**src/rtl/reset_sequencer_if.sv**
```systemverilog
// Handshake bundle for the reset sequencer: request in,
// sequenced resets and status out.
interface reset_sequencer_if #(
  parameter int NUM_STAGES = 3
);
  logic                  req;
  logic [NUM_STAGES-1:0] rst_out;
  logic                  busy;
  logic                  done;

  modport master (
    output req,
    input  rst_out,
    input  busy,
    input  done
  );

  modport slave (
    input  req,
    output rst_out,
    output busy,
    output done
  );
endinterface

```
**src/rtl/reset_sequencer.sv**
```systemverilog
// Staged reset release: hold all stages, then release them
// one by one (bit 0 first) with a fixed gap between stages.
module reset_sequencer #(
  parameter int NUM_STAGES  = 3,
  parameter int HOLD_CYCLES = 16,
  parameter int GAP_CYCLES  = 4
) (
  input  logic             clk,
  input  logic             reset,
  reset_sequencer_if.slave bus
);
  localparam int MAXC = (HOLD_CYCLES > GAP_CYCLES) ?
                        HOLD_CYCLES : GAP_CYCLES;
  localparam int CW   = $clog2(MAXC + 1);

  localparam logic [CW-1:0] HOLD_LAST = CW'(HOLD_CYCLES - 1);
  localparam logic [CW-1:0] GAP_LAST  = CW'(GAP_CYCLES - 1);

  localparam logic [NUM_STAGES-1:0] ALL_ON = '1;
  localparam logic [NUM_STAGES-1:0] LAST_ON =
    NUM_STAGES'(1) << (NUM_STAGES - 1);

  typedef enum logic [1:0] {
    IDLE    = 2'd0,
    HOLD    = 2'd1,
    RELEASE = 2'd2
  } state_e;

  state_e                state_q, state_d;
  logic [CW-1:0]         cnt_q, cnt_d;
  logic [NUM_STAGES-1:0] rst_q, rst_d;
  logic                  busy_q, busy_d;
  logic                  done_q, done_d;
  logic                  step;

  always_ff @(posedge clk) begin
    if (reset) begin
      state_q <= HOLD;
      cnt_q   <= '0;
      rst_q   <= ALL_ON;
      busy_q  <= 1'b1;
      done_q  <= 1'b0;
    end else begin
      state_q <= state_d;
      cnt_q   <= cnt_d;
      rst_q   <= rst_d;
      busy_q  <= busy_d;
      done_q  <= done_d;
    end
  end

  always_comb begin
    state_d = state_q;
    cnt_d   = cnt_q;
    rst_d   = rst_q;
    busy_d  = busy_q;
    done_d  = 1'b0;
    step    = 1'b0;

    case (state_q)
      HOLD:    step = (cnt_q == HOLD_LAST);
      RELEASE: step = (cnt_q == GAP_LAST);
      default: step = 1'b0;
    endcase

    if (bus.req) begin
      state_d = HOLD;
      cnt_d   = '0;
      rst_d   = ALL_ON;
      busy_d  = 1'b1;
    end else if (step) begin
      // Shift in a zero: keeps rst_out thermometer-coded
      rst_d = rst_q << 1;
      cnt_d = '0;
      if (rst_q == LAST_ON) begin
        state_d = IDLE;
        busy_d  = 1'b0;
        done_d  = 1'b1;
      end else begin
        state_d = RELEASE;
      end
    end else if (state_q != IDLE) begin
      cnt_d = cnt_q + CW'(1);
    end
  end

  assign bus.rst_out = rst_q;
  assign bus.busy    = busy_q;
  assign bus.done    = done_q;
endmodule

```
**src/flat_wrapper.sv**
```systemverilog
// flat-port wrapper written by rule: the top's interface ports become plain ports
module reset_sequencer_flat 
#(
  parameter int NUM_STAGES  = 3,
  parameter int HOLD_CYCLES = 16,
  parameter int GAP_CYCLES  = 4
)
  (clk, reset, bus_req, bus_rst_out, bus_busy, bus_done);
  reset_sequencer_if #(.NUM_STAGES(NUM_STAGES)) bus_i ();
  input  logic clk;
  input  logic reset;
  input wire logic [$bits(bus_i.req)-1:0] bus_req;
  output wire logic [$bits(bus_i.rst_out)-1:0] bus_rst_out;
  output wire logic [$bits(bus_i.busy)-1:0] bus_busy;
  output wire logic [$bits(bus_i.done)-1:0] bus_done;
  assign bus_i.req = bus_req;
  assign bus_rst_out = bus_i.rst_out;
  assign bus_busy = bus_i.busy;
  assign bus_done = bus_i.done;
  reset_sequencer #(.NUM_STAGES(NUM_STAGES), .HOLD_CYCLES(HOLD_CYCLES), .GAP_CYCLES(GAP_CYCLES)) u_core (.clk(clk), .reset(reset), .bus(bus_i));
endmodule
```
**config.mk**
```make
export PLATFORM = ihp-sg13g2
export DESIGN_NAME = reset_sequencer_flat
export DESIGN_NICKNAME = d
export VERILOG_FILES = /design/src/rtl/reset_sequencer_if.sv /design/src/rtl/reset_sequencer.sv /design/src/flat_wrapper.sv
export SDC_FILE = /design/constraint.sdc
export NUM_CORES = 1
export LEC_CHECK = 0
export ABC_AREA = 1
export BUFFER_PORTS_ARGS = -buffer_cell sg13g2_buf_4
export CORE_AREA = 18 18 81 84
export DETAILED_ROUTE_END_ITERATION = 16
export DIE_AREA = 0 0 99 102
export PLACE_DENSITY = 0.39
export SLEW_MARGIN = 30
export SYNTH_ARGS = -nofsm -noshare
export SYNTH_HDL_FRONTEND = slang
export SYNTH_SLANG_ARGS = --single-unit
```
**constraint.sdc**
```tcl
create_clock -name clk -period 2.4 [get_ports clk]
set_clock_uncertainty 0.15 [all_clocks]
set_input_delay 0 -clock clk [delete_from_list [all_inputs] [get_ports clk]]
set_output_delay 0 -clock clk [all_outputs]
set_load 0.02 [all_outputs]
```
# ---- After elaboration in Yosys (flattened, before gate mapping)
# Index checks and enable logic that the tools add are counted.
# Widths: inputs -> output; s select.
dict set report op_classes {
  add_sub_neg 1
  mul 0
  n_div 0
  order_cmp 0
  n_eq_ne 5
  shift 0
  mux 3
  n_bitwise 1
  n_reduce_logical 5
}
# operator count
set op_table {}
lappend op_table {{$reduce_or 3->1} 2}
lappend op_table {{$add 5x1->5 const B} 1}
lappend op_table {{$eq 5x2->1 const B} 1}
lappend op_table {{$eq 5x4->1 const B} 1}
lappend op_table {{$eq 3x3->1 const B} 1}
lappend op_table {{$eq 2x1->1 const B} 1}
lappend op_table {{$eq 2x2->1 const B} 1}
lappend op_table {{$mux 2} 1}
lappend op_table {{$pmux 1 s2} 1}
lappend op_table {{$reduce_and 2->1} 1}
lappend op_table {{$reduce_bool 2->1} 1}
lappend op_table {{$reduce_or 2->1} 1}
lappend op_table {{$mux 1} 1}
lappend op_table {{$not 1->1} 1}
dict set report totals {
  register_bits 12
  latchBits 0
  mem_bits_rw 0
  rom_bits 0
  input_bits 3
  out_inout_bits 5
  wordCells 20
  mem_count 0
}

# ---- Logic depth before layout (Yosys ltp)
# Gate-level depths: netlist of run 1.
dict set report depth {
  ltp_word 4
  depth_mapped 6
  depth_no_buf 6
}

# ---- Least setup slack after synthesis of run 1
# Ideal clock, no wire load.
dict set report synth_timing {
  path_kind {flip-flop to flip-flop}
  start {register u_core.cnt_q[0]}
  end {register u_core.state_q[0]}
  setup_time_ps 119
  arrival_time_ps 642
  t_required_ps 2131
  path_slack_ps 1489
  stages_incl_launch_ff 5
  synth_period_minus_slack_ps 911
  path_cell_list {dfrbpq_1 > nand2_2 > nor3_2 > nand2_2 > a21o_1}
}
dict set report synth_via {
  elab_chain_cells 2
}
# item line_no
set synth_rtl {}
lappend synth_rtl {{start: declaration} reset_sequencer.sv:30} ;# logic [CW-1:0] cnt_q, cnt_d;
lappend synth_rtl {{start signal: assignment} reset_sequencer.sv:45} ;# cnt_q <= cnt_d;
lappend synth_rtl {{$eq 5x2->1 or $eq 5x4->1 (tied branches)} {reset_sequencer.sv:62, reset_sequencer.sv:61}}
lappend synth_rtl {{$pmux 1 s2 (*)} reset_sequencer.sv:60} ;# case (state_q)
lappend synth_rtl {{end signal: assignment} reset_sequencer.sv:44} ;# state_q <= state_d;
lappend synth_rtl {{end: declaration} reset_sequencer.sv:29} ;# state_e state_q, state_d;
# Every way passes the cells marked *; elsewhere a longest branch is shown, timed or not.
# A chain may end at the register's enable or synchronous reset.

# ---- Worst setup path in the final report of run 1
dict set report layout_timing {
  start {input bus_req}
  end {register u_core.done_q (netlist: u_core.bus.done)}
}
dict set report layout_via {
  elab_chain_cells 1
}
# item line_no
set layout_rtl {}
lappend layout_rtl {{start: declaration} flat_wrapper.sv:12} ;# input wire logic [$bits(bus_i.req)-1:0] bus_req;
lappend layout_rtl {{$reduce_or 3->1 (no line)} -}
lappend layout_rtl {{end signal: assignment} reset_sequencer.sv:48} ;# done_q <= done_d;
lappend layout_rtl {{end: declaration} reset_sequencer.sv:33} ;# logic done_q, done_d;
# Every way passes these cells.

==> results of run 1 <==
[state kept, by name (all words and copies together), names as in the netlist]
signal              flops
u_core.state_q          2
u_core.bus.done         1
u_core.bus.busy         1
u_core.bus.rst_out      2
u_core.cnt_q            5
[layout make-up]
cell class | instances | share of cell area (%)
repair buffers | 9 | 11.3
tie cells | 11 | 6.73
clock inverters | 1 | 0.459
flip-flops and latches | 11 | 45.4
multi-input cells | 41 | 32.0
inverters | 4 | 1.83
clock buffers | 3 | 2.29
[metal layers]
metal	GRT usage [%]	vias up	wire [um]
Metal2	6.06	168	818
Metal1	-	231	-
Metal4	0	0	15
Metal3	3.49	6	633
Metal5	0	-	0
[synthesized netlist by cell type, drive strengths merged]
cell type	count	area share, %
inv	4	2.3
a21oi	2	1.9
xnor2	1	1.5
nand2b	3	2.9
nand2	11	9.5
tiehi	1	0.76
nand4	2	2.3
a21o	1	1.3
nor2	9	7.6
xor2	1	1.5
nor3	3	3.6
nand3	8	7.6
dfrbpq	11	56
buf	1	0.76
[power by group through the flow]
stage	Combinational [mW]	Sequential [mW]	Clock [mW]
finish	0.00967	0.238	0.0700
global route	0.0109	0.238	0.0798
CTS	0.00957	0.238	0.0736
detailed placement	0.00765	0.243	0
global placement	0.00767	0.243	0
floorplan	0.00499	0.243	0
[worst reg2reg max path: stages (launching register included)]
cell      delay, ps
dfrbpq_1        270
nor2_2           90
nor3_2          160
nand2_2         140
a21o_1          140
[metrics by stage]
step	total power [mW]	setup slack, ps	hold WS (ps)	cell area (um^2)
5_1_grt	0.328	1090	172	1190
2_1_floorplan	0.248	1490	17.1	1030
6_report	0.318	1170	157	1190
3_5_place_dp	0.251	1340	84.4	1120
3_3_place_gp	0.251	1320	86.0	1120
4_1_cts	0.321	1160	161	1190
[worst max-delay path by stage]
stage | from | end | cells after the start
final | bus_req | u_core.bus.done$_SDFF_PP0_ | 6
after global routing | bus_req | u_core.bus.done$_SDFF_PP0_ | 6
after CTS | bus_req | u_core.bus.done$_SDFF_PP0_ | 6
after detailed placement | u_core.state_q[0]$_SDFFE_PP1P_ | u_core.bus.rst_out[1]$_SDFFE_PP1P_ | 5
after global placement | u_core.state_q[0]$_SDFFE_PP1P_ | u_core.state_q[0]$_SDFFE_PP1P_ | 4
after floorplan | u_core.cnt_q[0]$_SDFFE_PP0P_ | u_core.state_q[0]$_SDFFE_PP1P_ | 4
[what timing repair did]
action                                 in CTS  in global routing
endpoints found under the hold margin      10                  0
hold buffers                                2                  0
gates resized for setup                     0                  0
[cell families after synthesis]
logic type / count (synthesis) / share of synthesized area (%)
xor gates and xnor gates: 2 / 3.04
DFF: 11 / 56.5
buffers and inverters: 5 / 3.04
AOI/OAI and AO/OA: 3 / 3.23
and+or+nand+nor: 36 / 33.5
other: 1 / 0.760
==> flow_summary.ini, run 1 <==
[status]
outcome = completed

[die]
io_pins = 8
initial_utilization_pct = 23.8
die_y_um = 102
rows = 17
taps = 0
die_w_um = 99
core_um2 = 4010
dieArea_um2 = 10100

[clock_tree]
clkTransAtPathRegs_ps = 70
cts_max_level = 1
cts_sinks = 11
cts-buffers-inserted = 3
insertion_delay_ps = 170
cts_setup_buffers = 0
clockBufferDepth = 2
root_buffer = buf_2
cts_tree = done

[global_route]
overflow = 0
antenna_found_initial = 0
grt_usage_pct = 2.33
grt_pass1_vias = 396
grt_max_degree = 8
grt_pass1_wl_mm = 2.35

[synth]
yosysUniqueCellTypes = 17
ys_seq_elements = 11
syn_avg_cell_area_um2 = 16.5
synth_warnings = 1
postSynthCellCount = 58
synth_area_um2 = 954
synth_seq_area_share_pct = 56.5

[drt]
drtPass1Iterations = 2
drcViolationCount = 0
wire_per_inst_um = 18.3
via_count = 405
wl_mm = 1.47
ant_nets = 0
drt_iter0_drc = 27
vias_per_cell = 5.06

[sta]
setup_violations = 0
min_period_ps = 1230
hold_violations = 0
max_slew_margin_pct = 92.9
fanout_violations = 0
worst_pin_slew_ps = 179
slew_violations = 0
max_freq_ghz = 0.810
fin_tns_setup_ps = 0
rsz0062_at_grt = false
finalCritPeriodShare_pct = 51.4

[power]
p_comb_share_pct = 3.0
p_leak_nw = 178
p_seq_share_pct = 74.9
peakVddDrop_v = 0.00200
power_frac_clock_pct = 22.0
p_per_area_nw_per_um2 = 268
power.internal_mw = 0.268
swShare_pct = 15.5
power.switching_mw = 0.0494

[worst_setup_path]
crit_required_ps = 2290
cp-end-kind = register
worst_path_max_delay_cell = dlygate4sd3_1
rrSetupSlack_ps = 1340
setup.worst_path.start_class = primary input
cp.arrival_ps = 1130
max_stage_delay_ps = 460
r2r_cells = 4
regToRegStartpoint = u_core.state_q[0]$_SDFFE_PP1P_
rr_endpoint = u_core.state_q[0]$_SDFFE_PP1P_
cp.buffers_inverters = 4
cp_common_cell = dlygate4sd3_1
path_class = in -> reg
critical_path.top_delay_family = buffers and inverters
worstPathCellList = dlygate4sd3_1 -> buf_4 -> nor2_1 -> dlygate4sd3_1 -> inv_1 -> nor3_1
cp_max_fo = 7

[worst_hold_path]
min_path_cells = 2
hold_path_class = reg -> reg
hold_path_end = u_core.bus.busy$_SDFFE_PP1P_
worstHoldStart = u_core.bus.busy$_SDFFE_PP1P_

[layout]
mostFrequentLayoutCells = dfrbpq_1, tiehi, nand3_1, nand2_1
final_core_util_pct = 29.6
multi_input_area_um2 = 379
regArea_um2 = 539
fillers = 285
insertedDiodeCount = 0
area_growth_pct = 24.3
drive_gt1_share_pct = 20.0
final_cells = 80
fin_nets = 84

[placement]
port_buffers = 7
hpwl_mm = 1.10
dp_cells = 74
place.gp.congestion = 0.436

[flow_run]
cap_violations = 0
No activity file was read; power rests on OpenSTA's default activity.
==> run 2: changes to the inputs <==
==> constraint.sdc (replaced) <==
create_clock -name clk -period 1.2 [get_ports clk]
set_clock_uncertainty 0.15 [all_clocks]
set_input_delay 0 -clock clk [delete_from_list [all_inputs] [get_ports clk]]
set_output_delay 0 -clock clk [all_outputs]
set_load 0.02 [all_outputs]
==> run 2 against run 1 <==
Against the previous run:
- clock-buffer cell count stayed put
- critical endpoint is now u_core.state_q[1]$_SDFFE_PP0P_
- first-iteration DRC count increased by 3.7%
- final cell count unchanged
- clock power up 90%
- combinational power increased by 100%
- via count fell by 0.25%
- sequential share of layout area stayed put
- die area did not move
- largest cell class unchanged
- core utilization stayed put
==> flow_summary.ini, run 2 (same netlist as run 1, synthesis figures left out) <==
[die]
taps = 0
die_y_um = 102
initial_utilization_pct = 23.8
dieArea_um2 = 10100
io_pins = 8
core_um2 = 4010
rows = 17
die_w_um = 99

[sta]
min_period_ps = 1060
worst_pin_slew_ps = 293
max_freq_ghz = 0.943
fin_tns_setup_ps = 0
max_slew_margin_pct = 88.3
fanout_violations = 0
hold_violations = 0
setup_violations = 0
slew_violations = 0
timing.hold.ws_ps = 155
finalCritPeriodShare_pct = 88.4
rsz0062_at_grt = false

[drt]
vias_per_cell = 5.05
via_count = 404
ant_nets = 0
wl_mm = 1.39
drtPass1Iterations = 3
wire_per_inst_um = 17.4
drcViolationCount = 0
drt_iter0_drc = 28

[worst_hold_path]
hold_path_class = reg -> reg
worstHoldStart = u_core.bus.busy$_SDFFE_PP1P_
hold_path_end = u_core.bus.busy$_SDFFE_PP1P_
min_path_cells = 2

[worst_setup_path]
cp-end-kind = register
setup.worst_path.start_class = register
path_class = reg -> reg
worstPathCellList = nor2_2 -> nor3_2 -> nand2_2 -> nand3_1 -> nand2_1
worst_path_max_delay_cell = dfrbpq_1
cp_max_fo = 6
rr_endpoint = u_core.state_q[1]$_SDFFE_PP0P_
crit_required_ps = 1100
cp.arrival_ps = 960
max_stage_delay_ps = 270
rrSetupSlack_ps = 140
r2r_cells = 5
regToRegStartpoint = u_core.state_q[0]$_SDFFE_PP1P_

[power]
power.switching_mw = 0.0917
p_leak_nw = 180
p_seq_share_pct = 75.8
power_frac_clock_pct = 21.1
swShare_pct = 14.6
power.internal_mw = 0.537
p_per_area_nw_per_um2 = 530
p_comb_share_pct = 3.1
peakVddDrop_v = 0.00347

[layout]
fin_nets = 84
area_growth_pct = 24.3
drive_gt1_share_pct = 20.0
mostFrequentLayoutCells = dfrbpq_1, tiehi, nand3_1, nand2_1
insertedDiodeCount = 0
fillers = 273
regMostFlops = u_core.cnt_q
largest_register_ffs = 5

[clock_tree]
clockBufferDepth = 2
cts_max_level = 1
cts_tree = done
cts_setup_buffers = 0
cts-buffers-inserted = 3
root_buffer = buf_2
clkTransAtPathRegs_ps = 70
insertion_delay_ps = 170
cts_sinks = 11

[flow_run]
cap_violations = 0

[placement]
hpwl_mm = 1.08
place.gp.congestion = 0.436
port_buffers = 7

[global_route]
antenna_found_initial = 0
grt_max_degree = 8
overflow = 0
grt_pass1_wl_mm = 2.39
grt_pass1_vias = 397
grt_usage_pct = 2.25

[status]
outcome = completed
## run 2: cell counts in the layout (fill, tap and decap cells not counted)
No cell type changed its count.
## run 2: power by group through the flow
stage	clock (mW)	sequential, mW	combinational (mW)
floorplan	0	0.486	0.00998
global placement	0	0.486	0.0151
detailed placement	0	0.486	0.0151
CTS	0.140	0.476	0.0192
global route	0.154	0.475	0.0222
finish	0.133	0.477	0.0194
## run 2: how the worst max path moves through the flow
stage	start	to	slack, ps	cells past startpoint
detailed placement	u_core.state_q[0]$_SDFFE_PP1P_	u_core.state_q[0]$_SDFFE_PP1P_	140	4
finish	u_core.state_q[0]$_SDFFE_PP1P_	u_core.state_q[1]$_SDFFE_PP0P_	140	5
CTS	u_core.state_q[0]$_SDFFE_PP1P_	u_core.state_q[1]$_SDFFE_PP0P_	120	5
floorplan	u_core.cnt_q[0]$_SDFFE_PP0P_	u_core.state_q[0]$_SDFFE_PP1P_	290	4
global placement	u_core.state_q[0]$_SDFFE_PP1P_	u_core.bus.rst_out[2]$_SDFFE_PP1P_	130	5
global route	u_core.state_q[0]$_SDFFE_PP1P_	u_core.state_q[1]$_SDFFE_PP0P_	10	5
## run 2: cell type report
class | count | area [um^2] | share of cell area, %
flip-flops and latches | 11 | 539 | 45.4
multi-input cells | 41 | 379 | 32.0
repair buffers | 9 | 134 | 11.3
tie cells | 11 | 79.8 | 6.73
clock buffers | 3 | 27.2 | 2.29
inverters | 4 | 21.8 | 1.83
clock inverters | 1 | 5.44 | 0.459
## run 2: per-layer routing
metal,up-vias,wire length [um],GRT usage (%),share of wire [%]
Metal1,231,-,-,-
Metal2,167,783,5.92,56
Metal3,6,586,3.34,42
Metal4,0,20,0,1.4
Metal5,-,0,0,0
## run 2: timing repair
action,CTS,global route
hold endpoints to repair,8,0
resized for setup,0,0
hold buffers,2,0
## run 2: metrics by stage
stage	area, um^2	setup WS (ps)	power, mW	std cells	utilization (%)
after floorplan	1030	289	0.496	68	-
after global placement	1120	128	0.501	74	28.0
after detailed placement	1120	140	0.501	74	28.0
after CTS	1190	117	0.635	80	29.6
after global routing	1190	11.3	0.651	80	29.6
final	1190	139	0.629	80	29.6
## run 2: worst max-delay path: cells and delay by family (launching register included)
| family | cells | cell delay, ps |
|---|---|---|
| flip-flops | 1 | 270 |
| AND/OR/NAND/NOR | 5 | 520 |
==> run 3: changes to the inputs <==
--- a/config.mk
+++ b/config.mk
@@ -8,9 +8,11 @@
 export ABC_AREA = 1
 export BUFFER_PORTS_ARGS = -buffer_cell sg13g2_buf_4
 export CORE_AREA = 18 18 81 84
+export CTS_BUF_LIST = sg13g2_buf_4 sg13g2_buf_8
 export DETAILED_ROUTE_END_ITERATION = 16
 export DIE_AREA = 0 0 99 102
 export PLACE_DENSITY = 0.39
+export RECOVER_POWER = 100
 export SLEW_MARGIN = 30
 export SYNTH_ARGS = -nofsm -noshare
 export SYNTH_HDL_FRONTEND = slang
==> run 3 against run 2 <==
Against the previous run:
- clock power is 32% higher
- core utilization down 0.50 points
- combinational power about the same
- wire length rose by 0.14%
==> flow_summary.ini, run 3 (same netlist as run 1, synthesis figures left out) <==
[status]
outcome = completed

[power]
p_leak_nw = 181
totalPowerFinal_mw = 0.676
peakVddDrop_v = 0.00301
p_per_area_nw_per_um2 = 579

[worst_setup_path]
rr_endpoint = u_core.state_q[1]$_SDFFE_PP0P_
worstPathCellList = nor2_2 -> nor3_2 -> nand2_2 -> nand3_1 -> nand2_1
cp.arrival_ps = 950
crit_required_ps = 1100
cp.buffers_inverters = 0
path_class = reg -> reg
cp_max_fo = 6
r2r_cells = 5
crit_end = u_core.state_q[1]$_SDFFE_PP0P_
max_stage_delay_ps = 250
crit_start = u_core.state_q[0]$_SDFFE_PP1P_
cp-end-kind = register
rrSetupSlack_ps = 150
regToRegStartpoint = u_core.state_q[0]$_SDFFE_PP1P_
critical_path.top_delay_family = simple AND/OR/NAND/NOR gates
cp.depth = 5
setup.worst_path.start_class = register
worst_path_max_delay_cell = dfrbpq_1

[layout]
insertedDiodeCount = 0
fin_area_um2 = 1170
area_growth_pct = 22.2
fin_nets = 84
largest_register_ffs = 5
mostFrequentLayoutCells = dfrbpq_1, tiehi, nand3_1, nand2_1, nor2_1
fillers = 274
regMostFlops = u_core.cnt_q
drive_gt1_share_pct = 13.8

[die]
die_y_um = 102
die_w_um = 99
core_um2 = 4010
taps = 0
io_pins = 8
rows = 17
initial_utilization_pct = 23.8
dieArea_um2 = 10100

[placement]
placed_area_um2 = 1120
hpwl_mm = 1.08
place.gp.congestion = 0.436
port_buffers = 7

[sta]
slew_violations = 0
finalCritPeriodShare_pct = 87.4
max_freq_ghz = 0.954
setup_violations = 0
worst_pin_slew_ps = 286
rsz0062_at_grt = false
hold_violations = 0
fin_tns_setup_ps = 0
max_slew_margin_pct = 88.6
min_period_ps = 1050
fanout_violations = 0

[flow_run]
cap_violations = 0

[clock_tree]
cts-buffers-inserted = 3
root_buffer = buf_4
cts_tree = done
clkTransAtPathRegs_ps = 40
clockBufferDepth = 2
cts_max_level = 1
cts_setup_buffers = 0
cts_sinks = 11
insertion_delay_ps = 170

[drt]
ant_nets = 0
wl_metal3_um = 559
wl_metal2_um = 806
drt_iter0_drc = 20
wl_mm = 1.39
vias_per_cell = 5.01
wire_per_inst_um = 17.4
drcViolationCount = 0
via_count = 401
metal4WireLength_um = 27
drtPass1Iterations = 2

[global_route]
grt_pass1_wl_mm = 2.39
grt_max_degree = 8
grt_pass1_vias = 396
overflow = 0
grt_usage_pct = 2.27
antenna_found_initial = 0

[worst_hold_path]
hold_path_class = reg -> reg
worstHoldStart = u_core.bus.busy$_SDFFE_PP1P_
-- run 3: cell count changes in the layout (fill, tap and decap cells not counted) --
cell / change
buf_4: -2
buf_1: +5
buf_2: -3
-- run 3: area by class of cell --
| type | instances | area [um^2] | area share [%] |
|---|---|---|---|
| clock buffers | 3 | 43.5 | 3.73 |
| clock inverters | 1 | 5.44 | 0.467 |
| multi-input cells | 41 | 379 | 32.5 |
| tie cells | 11 | 79.8 | 6.84 |
| inverters | 4 | 21.8 | 1.87 |
| flip-flops and latches | 11 | 539 | 46.2 |
| repair buffers | 9 | 98.0 | 8.40 |
-- run 3: worst reg2reg max path: stages (launching register included) --
cell      delay [ps]
dfrbpq_1         250
nor2_2           100
nor3_2           160
nand2_2          140
nand3_1           60
nand2_1           60
-- run 3: layer usage --
layer | vias up | part of all wire [%] | track usage [%]
Metal1 | 231 | - | -
Metal2 | 164 | 58 | 6.06
Metal3 | 6 | 40 | 3.31
Metal4 | 0 | 1.9 | 0
Metal5 | - | 0 | 0
-- run 3: per-stage QoR --
step / hold WS, ps / worst slack (ps) / instances / util, %
after global routing: 169 / 34.2 / 80 / 29.1
after global placement: 86.1 / 128 / 74 / 28.0
after floorplan: 17.1 / 289 / 68 / -
after CTS: 150 / 125 / 80 / 30.0
after detailed placement: 82.3 / 140 / 74 / 28.0
final: 144 / 152 / 80 / 29.1
-- run 3: repair_timing --
item / CTS / global route
hold buffers: 2 / 0
resized for setup: 0 / 0
endpoints found under the setup margin: 0 / 0
hold endpoints to repair: 7 / 0
-- run 3: worst min path at each step --
stage / cells past startpoint / slack (ps) / end
after detailed placement: 1 / 80 / bus_done
final: 2 / 140 / u_core.bus.busy$_SDFFE_PP1P_
after CTS: 2 / 150 / u_core.bus.busy$_SDFFE_PP1P_
after floorplan: 2 / 20 / u_core.bus.busy$_SDFFE_PP1P_
after global placement: 1 / 90 / bus_done
after global routing: 2 / 170 / u_core.bus.busy$_SDFFE_PP1P_
-- run 3: report_power, final --
part	internal [mW]	switching [mW]
clock network	0.0944	0.0811
logic	0.00917	0.0102
registers	0.479	0.00179
